File: config.mk
export PLATFORM = asap7
export DESIGN_NAME = dmem_resume_ctrl
export DESIGN_NICKNAME = d
export VERILOG_FILES = /design/src/rtl/dmem_resume_ctrl.sv
export SDC_FILE = /design/constraint.sdc
export NUM_CORES = 1
export LEC_CHECK = 0
export ABC_AREA = 1
export BUFFER_PORTS_ARGS = -buffer_cell BUFx2_ASAP7_75t_R
export CORE_UTILIZATION = 45
export CORNER = BC
export DETAILED_ROUTE_END_ITERATION = 16
export PLACE_DENSITY_LB_ADDON = 0.1
export SYNTH_ARGS = -nofsm -noshare
export SYNTH_HDL_FRONTEND = slang
export SYNTH_SLANG_ARGS = --single-unit
File: constraint.sdc
# times in ps, capacitances in fF
create_clock -name clk -period 320 [get_ports clk]
set_clock_uncertainty 20 [all_clocks]
set_input_delay 64 -clock clk [delete_from_list [all_inputs] [get_ports clk]]
set_output_delay 64 -clock clk [all_outputs]
set_load 5 [all_outputs]
File: src/rtl/dmem_resume_ctrl.sv
// rtl/dmem_resume_ctrl.sv - Memory-stage load/store responder for the Decode stall/resume handshake.
module dmem_resume_ctrl #(
  parameter int TIMEOUT_CYCLES = 255
) (
  input  logic        clk,
  input  logic        rst,
  input  logic        dmem_stall,
  input  logic        mem_read_m,
  input  logic        mem_write_m,
  input  logic [31:0] addr_m,
  input  logic [31:0] wdata_m,
  output logic        dmem_resume,
  output logic [31:0] rdata_m,
  output logic        access_err,
  output logic        bus_req,
  output logic        bus_we,
  output logic [31:0] bus_addr,
  output logic [31:0] bus_wdata,
  input  logic        bus_gnt,
  input  logic        bus_rvalid,
  input  logic [31:0] bus_rdata
);

  localparam int CW = $clog2(TIMEOUT_CYCLES + 1);

  typedef enum logic [1:0] {IDLE, ISSUE, WAIT, DONE} state_t;

  state_t          state, state_nxt;
  logic [CW-1:0]   cnt;
  logic            holdoff;
  logic            we_q;
  logic            err_q;
  logic [31:0]     addr_q;
  logic [31:0]     wdata_q;
  logic            capture;
  logic            misalign;
  logic            complete;
  logic            timeout;

  always_comb begin
    capture   = (state == IDLE) && dmem_stall && (mem_read_m || mem_write_m) && !holdoff;
    misalign  = (addr_m[1:0] != 2'b00);
    complete  = ((state == ISSUE) && bus_gnt && bus_rvalid) || ((state == WAIT) && bus_rvalid);
    // Completion in the final budget cycle beats the timeout.
    timeout   = ((state == ISSUE) || (state == WAIT)) && !complete &&
                (cnt == CW'(TIMEOUT_CYCLES - 1));
    state_nxt = state;
    case (state)
      IDLE:    if (capture) state_nxt = misalign ? DONE : ISSUE;
      ISSUE:   if (complete || timeout) state_nxt = DONE;
               else if (bus_gnt) state_nxt = WAIT;
      WAIT:    if (complete || timeout) state_nxt = DONE;
      DONE:    state_nxt = IDLE;
      default: state_nxt = IDLE;
    endcase
  end

  always_ff @(posedge clk) begin
    if (rst) state <= IDLE;
    else     state <= state_nxt;
  end

  always_ff @(posedge clk) begin
    if (rst) begin
      cnt     <= '0;
      holdoff <= 1'b0;
      we_q    <= 1'b0;
      err_q   <= 1'b0;
      addr_q  <= '0;
      wdata_q <= '0;
      rdata_m <= '0;
    end else begin
      // Decode's stall is still high in the cycle after DONE; don't re-capture it.
      holdoff <= (state == DONE);
      if (capture) begin
        we_q    <= mem_write_m;
        addr_q  <= {addr_m[31:2], 2'b00};
        wdata_q <= wdata_m;
        err_q   <= misalign;
        cnt     <= '0;
        if (misalign && !mem_write_m) rdata_m <= '0;
      end
      if ((state == ISSUE) || (state == WAIT)) cnt <= cnt + CW'(1);
      if (timeout) begin
        err_q <= 1'b1;
        if (!we_q) rdata_m <= '0;
      end
      if (complete && !we_q) rdata_m <= bus_rdata;
    end
  end

  assign dmem_resume = (state == DONE);
  assign access_err  = (state == DONE) && err_q;
  assign bus_req     = (state == ISSUE);
  assign bus_we      = we_q;
  assign bus_addr    = addr_q;
  assign bus_wdata   = wdata_q;

endmodule

After elaboration in Yosys (flattened, before gate mapping)
Index checks and enable logic that the tools add are counted.

word-level totals
  register bits = 107
  input port bits = 103
  output and inout bits = 100
  logic and storage cells = 55

operators by class
  add/subtract/negate cells = 1
  eq/ne operators = 7
  multiplexer cells = 15
  reductions and logical operators = 24

operators by type and width
  operator             number
  $mux 32              5
  $mux 8               2
  $logic_and 1x1->1    11
  $mux 2               5
  $add 8x1->8 const B  1
  $eq 8x8->1 const B   1
  $pmux 2 s4           1
  $reduce_bool 2->1    3
  $eq 2x2->1 const B   2
  $logic_not 1->1      4
  $logic_or 1x1->1     4
  $ne 3x1->1 const B   1
  $reduce_and 3->1     1
  $eq 2x1->1 const B   1
  $logic_not 2->1      1
  $mux 1               2
  $ne 2x1->1 const B   1
  $ne 2x2->1 const B   1

Depth between registers and ports, before layout
Gate-level depths: netlist of the first run.

  depth after elaboration = 10
  depth in mapped cells = 9
  mapped depth without buffers = 8

Worst setup path before layout of the first run
OpenSTA, ideal clock, no wires.

  kind = input port to flip-flop
  from = in rst
  to = reg wdata_q[21] (netlist: bus_wdata[21])
  library setup time = 15.1 ps
  arrival time = 171.5 ps
  data required time = 284.9 ps
  slack = 113.5 ps
  stages = 5
  buffers on the path = 2
  path through = BUFx2 -> INVx1 -> BUFx2 -> OA21x2 -> OA21x2

RTL lines
  what                  RTL line  source
  from (decl)           6         input logic rst,
  to (signal assigned)  78        wdata_q <= wdata_m;
  to (decl)             34        logic [31:0] wdata_q;

Worst setup path in the final report of the first run
  from = reg state[0]
  to = out access_err

on the way
  word-level cells in the longest chain between the ends = 2

ends and longest elaborated chain
  what                    RTL line  source
  from (decl)             28        state_t state, state_nxt;
  from (signal assigned)  60        else state <= state_nxt;
  $eq 2x2->1              93        assign access_err = (state == DONE) && err_q;
  $logic_and 1x1->1       93
  to (decl)               14        output logic access_err,

Every way passes these cells.

==> results of run 1 <==
## metrics by stage
stage | power [mW] | instance area [um2] | std cells | util
after floorplan | 1.655 | 73.41 | 587 | -
after global placement | 1.837 | 88.41 | 847 | 0.5610
after detailed placement | 1.849 | 88.41 | 847 | 0.5610
after CTS | 2.101 | 89.97 | 863 | 0.5709
after global routing | 2.155 | 89.97 | 863 | 0.5709
final | 2.090 | 89.97 | 863 | 0.5709
## synthesized netlist by cell type, types with 4 or more instances
cell type,count
OA21x2,134
INVx1,109
DFFHQNx1,107
AOI21x1,69
NAND2x1,42
OAI21x1,36
BUFx2,32
NOR2x1,20
AND2x2,8
BUFx3,6
AO21x1,5
BUFx6f,5
AND3x1,4
## cell families after synthesis
| family | synth area share |
|---|---|
| AND/OR/NAND/NOR | 0.09618 |
| AO/OA/AOI/OAI | 0.3611 |
| XOR/XNOR | 0.002186 |
| buffers and inverters | 0.1147 |
| other | 0.0005962 |
| flip-flops | 0.4253 |
## layout make-up
class | instances | area, um2
flip-flops and latches | 107 | 31.20
fillers | 877 | 67.64
well taps | 92 | 2.683
clock buffers | 11 | 1.108
multi-input cells | 325 | 33.71
inverters | 110 | 4.841
clock inverters | 5 | 0.4520
repair buffers | 211 | 15.89
tie cells | 2 | 0.08748
## power breakdown
group | leakage (nW) | internal (mW) | total [mW] | switching (mW)
clock | 1.16 | 0.0906 | 0.267 | 0.177
sequential | 17.4 | 0.709 | 0.770 | 0.0611
combinational | 36.1 | 0.414 | 1.05 | 0.638
## state kept, by name, summed over array words and instances, names as in the netlist
register,count
bus_addr,30
rdata_m,32
holdoff,1
err_q,1
bus_we,1
cnt,8
bus_wdata,32
state,2
## worst min path at each step
stage | startpoint | endpoint | slack [ps] | cells past startpoint
after floorplan | rdata_m[0] | rdata_m[0] | 25 | 3
after global placement | rdata_m[11] | rdata_m[11] | 26 | 3
after detailed placement | rdata_m[13] | rdata_m[13] | 27 | 3
after CTS | addr_m[5] | bus_addr[5] | 4 | 2
after global routing | wdata_m[30] | bus_wdata[30] | 3 | 2
final | wdata_m[31] | bus_wdata[31] | 6 | 2
## layer usage
layer | track usage | up-vias
M1 | - | 2219
M2 | 0.1967 | 2863
M3 | 0.1678 | 323
M4 | 0.03597 | 126
M5 | 0.04516 | 0
M6 | 0 | 0
M7 | 0 | -
==> metrics, run 1 <==
Fmax achieved=3.784 GHz; Min Hold Slack=around 5.7 ps; peak supply drop=5.498 mV; share of layout cells above drive strength 1=0.4864; # hold bufs at CTS=0; RSZ-0062 raised after global routing=false; HP Class=in2reg; M3 wire length=724 um; Clk pin slew, worst setup/hold paths=24 ps; outcome=complete, no violations; Post-CTS Setup Bufs=0; post-CTS resize count=0; Die Width=14.77 um; DR vias/cell=6.409; Max-cap violations=0; Routed M2 length=between 600 and 700 um; worst path cell trace=NOR2x1, AND2x2, BUFx2; final hold vios=0; clock root buffer=BUFx4; Placer Congestion=about 0.55; critical path peak fanout=7; dominant cell type by area after synthesis=DFFHQNx1; Crit path largest cell delay=between 60 and 70 ps; grt ovf=0; part of the Yosys area used for sequential elements=0.4253; 1st-pass router iterations=2; setup tns final=0 ps; max layer used=M5; CP arrival=180 ps; die height=14.77 um; Vias=5531; Final ANT Viol Nets=0; Max H-tree Level=3; io pins=203; post-place setup slack=77.43 ps; Routed WL=1628 um; most frequent cells in the layout=BUFx2 (201), OA21x2 (134), INVx1 (108), DFFHQNx1 (107), AOI21x1 (69); Avg Cell Area, Syn=0.1252 um2; worst-margin pin slew=between 100 and 150 ps; Area growth, synth to finish=22.63%; CTS Buffer Depth=2; Final min period=264.2 ps; area share of the largest cell type after synthesis=0.4253; RR Endpoint=rdata_m[28]; Seq cells post-synth=107; Final WS setup=55.76 ps; yosys warns=1; CTS tree=built; n_diodes=0; FP Rows=46; Worst R2R Start=state[0]; WL per Instance=1.886 um; port bufs=200; largest net degree at the start of global routing=49; reg-to-reg slack, setup=a little over 70 ps; Netlist cell types=22; ys flop type=DFFHQNx1; Pwr Density=23220 nW/um2; Worst path slowest cell=DFFHQNx1; CP Launch Type=flip-flop; delay-heaviest family, CP=flip-flops; CTS Sinks=107; CTS Buf Count=9; vias in the first global route=5411; CP Depth=3; Synth Instances=586; Slew headroom=0.5480; Synth area leaders=DFFHQNx1 (43%), OA21x2 (19%), AOI21x1 (11%); worst-skew pair later-pin latency=50 ps; CP startpoint=state[0]; first-pass GRT wire length=2517 um; fin. max-slew vios=0; Leakage=54.73 nW; Worst Setup End Kind=primary output; Final period util=0.8258; wire length on M4=170 um; CP required=approximately 240 ps; DRC=0; final setup vio count=0; Async S/R FF share, synth=0; initial core utilization=0.4655; commonest non-fill, non-tap cell in the layout=BUFx2; area of the core=157.6 um2; DP HPWL=between 1000 and 1500 um; crit path to=access_err; mapped cell area=73.37 um2; GRT Overall Usage=0.09040; Crit path buffers/inverters=1; critical path class=reg2out; total die area=218.1 um2; Worst Reg2Reg Path Length in Cells=6; starting DRC count in detailed routing=60; Layout Nets=around 870
(Power assumes the default switching activity.)
==> run 2: changes to the inputs <==
- clock period: 320 -> 270 ps (I/O delays scaled with it)
==> run 2 against run 1 <==
Net effect: design area rose by 9.8%; utilization up 5.6 points; setup slack got worse by 38 ps; sequential share of layout area down 3.1 points; critical path depth did not move; flip-flop and latch count unchanged; die area is the same; combinational power up 22%; routed wire length up 4.1%; largest cell class unchanged.
==> metrics, run 2 (synthesis gave the netlist of run 1 again) <==
Fill cells=833 (was 877); multi-input logic area=33.71 um2 (unchanged); Final period util=0.9361; wire length on M4=161 um (was 170 um); worst-margin pin slew=126.8 ps (was 144.7 ps); delay-heaviest family, CP=flip-flops (unchanged); GRT Overall Usage=0.09493 (was 0.09040); vias in the first global route=5881 (was 5411); peak supply drop=7.225 mV (was 5.498 mV); Final min period=252.7 ps; Max-cap violations=0 (unchanged); DRC=0 (unchanged); Worst Setup End Kind=primary output (unchanged); CTS Buffer Depth=2 (unchanged); commonest non-fill, non-tap cell in the layout=BUFx2 (unchanged); Clk pin slew, worst setup/hold paths=24 ps (about the same); final hold vios=0 (unchanged); setup tns final=0 ps (unchanged); grt ovf=0 (unchanged); Layout Nets=968 (was 869); WL per Instance=1.764 um (was 1.886 um); Crit path largest cell delay=60 ps (was 61 ps); total die area=218.1 um2 (unchanged); first-pass GRT wire length=2660 um (was 2517 um); worst path cell trace=NOR2x1, AND2x2, BUFx2 (unchanged); Worst path slowest cell=DFFHQNx1 (unchanged); worst-skew pair later-pin latency=49 ps (was 50 ps); n_diodes=0 (unchanged); Vias=5919 (was 5531); Fmax achieved=3.957 GHz; Crit path buffers/inverters=1 (unchanged); most frequent cells in the layout=BUFx2 (295), OA21x2 (134), INVx1 (108), DFFHQNx1 (107), AOI21x1 (69) (was BUFx2 (201), OA21x2 (134), INVx1 (108), DFFHQNx1 (107), AOI21x1 (69)); die height=14.77 um (unchanged); HP Class=in2reg (unchanged); CP required=196 ps (was 236 ps); outcome=complete, no violations (unchanged); initial core utilization=0.4655 (unchanged); M3 wire length=804 um (was 724 um); RSZ-0062 raised after global routing=false (unchanged); Slew headroom=0.6038 (was 0.5480); Post-CTS Setup Bufs=0 (unchanged); CTS Buf Count=9 (unchanged); Max H-tree Level=3 (unchanged); Pwr Density=27300 nW/um2 (was 23220 nW/um2); Leakage=60.92 nW (was 54.73 nW); Final ANT Viol Nets=0 (unchanged); Die Width=14.77 um (unchanged); DP HPWL=1216 um (about the same); io pins=203 (unchanged); Routed M2 length=610 um (unchanged); CTS Sinks=107 (unchanged); critical path class=reg2out (unchanged); 1st-pass router iterations=3 (was 2); DR vias/cell=6.159 (was 6.409); port bufs=200 (unchanged); register area=31.20 um2 (unchanged); critical path peak fanout=7 (unchanged); Pwr Total=2.696 mW (was 2.090 mW); fin. max-slew vios=0 (unchanged); starting DRC count in detailed routing=127 (was 60); CP arrival=179 ps (was 180 ps); clock root buffer=BUFx4 (unchanged); largest net degree at the start of global routing=43 (was 49); final setup vio count=0 (unchanged); CTS tree=built (unchanged); Area growth, synth to finish=34.62% (was 22.63%); area of the core=157.6 um2 (unchanged); Placer Congestion=0.5507 (was 0.5548); CP Launch Type=flip-flop (unchanged); share of layout cells above drive strength 1=0.5443 (was 0.4864); Routed WL=1695 um (was 1628 um); FP Rows=46 (unchanged)
## run 2: cell types whose count changed in the layout (fill, tap and decap cells not counted)
cell	delta
BUFx2	+94
BUFx24	+4
BUFx6f	+3
INVx3	-3
BUFx3	+1
INVx6	-1
## run 2: final cells by class
| cell class | count | area share |
|---|---|---|
| Multi-Input combinational cell | 325 | 0.3413 |
| Inverter | 110 | 0.04901 |
| Sequential cell | 107 | 0.3159 |
| Timing Repair Buffer | 310 | 0.2363 |
| Tap cell | 92 | 0.02716 |
| Clock buffer | 14 | 0.02820 |
| Tie cell | 2 | 0.0008857 |
| Clock inverter | 1 | 0.001181 |
## run 2: layer usage
metal  track usage  up-vias  part of all wire
M3          0.1897      344              0.47
M6               0        0                 0
M2          0.1986     3035              0.36
M4         0.03044      124             0.095
M7               0        -                 0
M5         0.04554        0             0.070
M1               -     2416                 -
## run 2: repair_timing
item,in CTS,in global routing
setup endpoints to repair,0,0
hold endpoints to repair,95,0
hold buffers,95,0
gates resized for setup,0,0
## run 2: worst min-delay path: stages
cell and delay [ps]:
BUFx2 10, BUFx2 12, OA21x2 16
## run 2: path summary, 6_finish.rpt
check / from / to / slack, ps / cells past startpoint
min: addr_m[4] / bus_addr[4] / 7 / 3
min reg2reg: rdata_m[2] / rdata_m[2] / 26 / 3
max reg2reg: state[0] / bus_wdata[23] / 34 / 6
max: state[0] / access_err / 17 / 3
## run 2: power by group
group	switching, mW	internal, mW
clock	0.209	0.289
sequential	0.0723	0.841
combinational	0.767	0.518
## run 2: through the flow
step / hold slack [ps] / worst slack, ps / area, um2 / cells / util
final: 7.395 / 17.27 / 98.76 / 961 / 0.6266
after global routing: 3.058 / 9.877 / 98.76 / 961 / 0.6266
after CTS: 5.948 / 15.02 / 98.76 / 961 / 0.6266
after detailed placement: 26.33 / 38.09 / 88.94 / 851 / 0.5643
after global placement: 25.95 / 43.38 / 88.94 / 851 / 0.5643
after floorplan: 25.19 / 66.00 / 73.41 / 587 / -
==> run 3: changes to the inputs <==
--- a/config.mk
+++ b/config.mk
@@ -11,4 +11,5 @@
 export CORNER = BC
 export DETAILED_ROUTE_END_ITERATION = 16
+export GPL_TIMING_DRIVEN = 0
 export PLACE_DENSITY_LB_ADDON = 0.1
 export SYNTH_ARGS = -nofsm -noshare
==> constraint.sdc (replaced) <==
# times in ps, capacitances in fF
create_clock -name clk -period 270 [get_ports clk]
set_clock_uncertainty 20 [all_clocks]
set_input_delay 27 -clock clk [delete_from_list [all_inputs] [get_ports clk]]
set_output_delay 27 -clock clk [all_outputs]
set_load 5 [all_outputs]
==> run 3 against run 2 <==
Net effect: total power increased by 7.0%; non-clock buffer count is 228 higher; largest cell class is now non-clock buffers; setup slack better by 16 ps; combinational power up 18%; sequential power shrank 0.7%; clock power shrank 6.0%; hold slack lost 6.3 ps; critical endpoint is now rdata_m[2]; utilization up 10 points.
==> metrics, run 3 (synthesis gave the netlist of run 1 again) <==
Placer Congestion=0.5561 (was 0.5507); io pins=203 (unchanged); WL per Instance=1.643 um (was 1.764 um); HP Start=addr_m[0] (was addr_m[4]); GRT Overall Usage=0.1048 (was 0.09493); n_diodes=0 (unchanged); Final min period=236.8 ps (was 252.7 ps); port bufs=199 (was 200); worst path cell trace=XNOR2x2, NOR2x1, AND2x2, BUFx2, NAND2x1, BUFx2, AOI21x1, BUFx2 (was NOR2x1, AND2x2, BUFx2); Max-cap violations=0 (unchanged); placed inst area=90.60 um2 (was 88.94 um2); worst-skew pair later-pin latency=51 ps (was 49 ps); CTS Buffer Depth=2 (unchanged); CP arrival=261 ps (was 179 ps); register area=31.20 um2 (unchanged); outcome=complete, no violations (unchanged); 1st-pass router iterations=4 (was 3); Worst Hold Depth=5 (was 3); Post-CTS Setup Bufs=0 (unchanged); hold worst-path end=err_q (was bus_addr[4]); final hold vios=0 (unchanged); multi-input logic area=33.71 um2 (unchanged); largest net degree at the start of global routing=19 (was 43); Final period util=0.8770 (was 0.9361); worst-margin pin slew=54.84 ps (was 126.8 ps); Layout Nets=1196 (was 968); Crit path buffers/inverters=3 (was 1); clock share of power=0.162 (was 0.185); clock root buffer=BUFx4 (unchanged); grt ovf=0 (unchanged); Max H-tree Level=3 (unchanged); critical path class=reg2reg (was reg2out); sw power=1.120 mW (was 1.049 mW); Area growth, synth to finish=56.83% (was 34.62%); post-CTS resize count=0 (unchanged); vias in the first global route=6554 (was 5881); reg-to-reg slack, setup=33 ps (was 34 ps); Fill cells=838 (was 833); critical path peak fanout=10 (was 7); CTS Sinks=107 (unchanged); commonest non-fill, non-tap cell in the layout=BUFx2 (unchanged); Worst Reg2Reg Path Length in Cells=8 (was 6); fin. max-slew vios=0 (unchanged); Min Hold Slack=1.121 ps (was 7.395 ps); CP Launch Type=flip-flop (unchanged); Routed WL=1955 um (was 1695 um); RSZ-0062 raised after global routing=false (unchanged); first-pass GRT wire length=2938 um (was 2660 um); Cells after DPL=878 (was 851); Sw Ratio=0.3885 (was 0.3889); CTS Buf Count=9 (unchanged); die height=14.77 um (unchanged); DRC=0 (unchanged); Worst path slowest cell=DFFHQNx1 (unchanged); setup tns final=0 ps (unchanged); internal power=1.763 mW (was 1.647 mW); Finished Layout Cells=1190 (was 961); Worst Setup End Kind=flip-flop (was primary output); CP required=294 ps (was 196 ps); peak supply drop=6.576 mV (was 7.225 mV); Final WS setup=33.20 ps (was 17.27 ps); HP Class=in2reg (unchanged); total die area=218.1 um2 (unchanged); RR Endpoint=rdata_m[2] (was bus_wdata[23]); Leakage=72.55 nW (was 60.92 nW); Fmax achieved=4.223 GHz (was 3.957 GHz); delay-heaviest family, CP=buffers and inverters (was flip-flops); Slew headroom=0.8286 (was 0.6038); Final ANT Viol Nets=0 (unchanged); Most common cell on crit path=BUFx2; share of layout cells above drive strength 1=0.6384 (was 0.5443); final setup vio count=0 (unchanged); DP HPWL=1291 um (was 1216 um); initial core utilization=0.4655 (unchanged); design area=115.1 um2 (was 98.76 um2); post-place setup slack=47.84 ps (was 38.09 ps); Pwr Density=25060 nW/um2 (was 27300 nW/um2); Clk pin slew, worst setup/hold paths=24 ps (about the same); utilization after layout=0.7301 (was 0.6266); Worst R2R Start=state[1] (was state[0]); Die Width=14.77 um (unchanged); most frequent cells in the layout=BUFx2 (527), OA21x2 (134), INVx1 (109), DFFHQNx1 (107), AOI21x1 (69) (was BUFx2 (295), OA21x2 (134), INVx1 (108), DFFHQNx1 (107), AOI21x1 (69)); sequential power share=0.315 (was 0.339); Comb pwr share=0.523 (was 0.476); FP Rows=46 (unchanged); CTS tree=built (unchanged); DR vias/cell=5.827 (was 6.159); Pwr Total=2.883 mW (was 2.696 mW); Vias=6934 (was 5919); Crit path largest cell delay=56 ps (was 60 ps); starting DRC count in detailed routing=89 (was 127); # hold bufs at CTS=180 (was 95); area of the core=157.6 um2 (unchanged)
## run 3: how the worst max path moves through the flow
| stage | startpoint | endpoint | slack, ps | cells past startpoint |
|---|---|---|---|---|
| after floorplan | state[1] | bus_addr[15] | 66 | 7 |
| after global placement | state[1] | bus_wdata[14] | 51 | 7 |
| after detailed placement | state[1] | bus_wdata[2] | 48 | 7 |
| after CTS | bus_we | bus_we | 34 | 3 |
| after global routing | state[1] | rdata_m[2] | 25 | 8 |
| final | state[1] | rdata_m[2] | 33 | 8 |
## run 3: final cells by class
cell class	count	area share
Buffer	43	0.03117
Tap cell	92	0.02331
Clock inverter	3	0.004688
Sequential cell	107	0.2712
Inverter	110	0.04194
Tie cell	2	0.0007603
Clock buffer	13	0.02040
Timing Repair Buffer	495	0.3136
Multi-Input combinational cell	325	0.2930
## run 3: layer usage
layer  wire length (um)  global-route usage  up-vias  part of all wire
M1                    -                   -     2873                 -
M2                  694              0.2158     3555              0.35
M3                  969              0.2152      375              0.50
M4                  186             0.03818      131             0.095
M5                  105             0.04189        0             0.054
M6                    0                   0        0                 0
M7                    0                   0        -                 0
## run 3: worst reg2reg max path: cells and delay by family (launching register included)
kind | cells | stage delay (ps)
simple gates | 3 | 47
flops | 1 | 56
xor+xnor | 1 | 38
compound gates | 1 | 7
buf+inv | 3 | 62
## run 3: power groups by stage
stage,Clock (mW),Combinational (mW),Sequential [mW]
finish,0.468,1.51,0.907
global route,0.486,1.57,0.915
CTS,0.473,1.42,0.907
detailed placement,0,1.30,0.933
global placement,0,1.28,0.932
floorplan,0,1.03,0.928
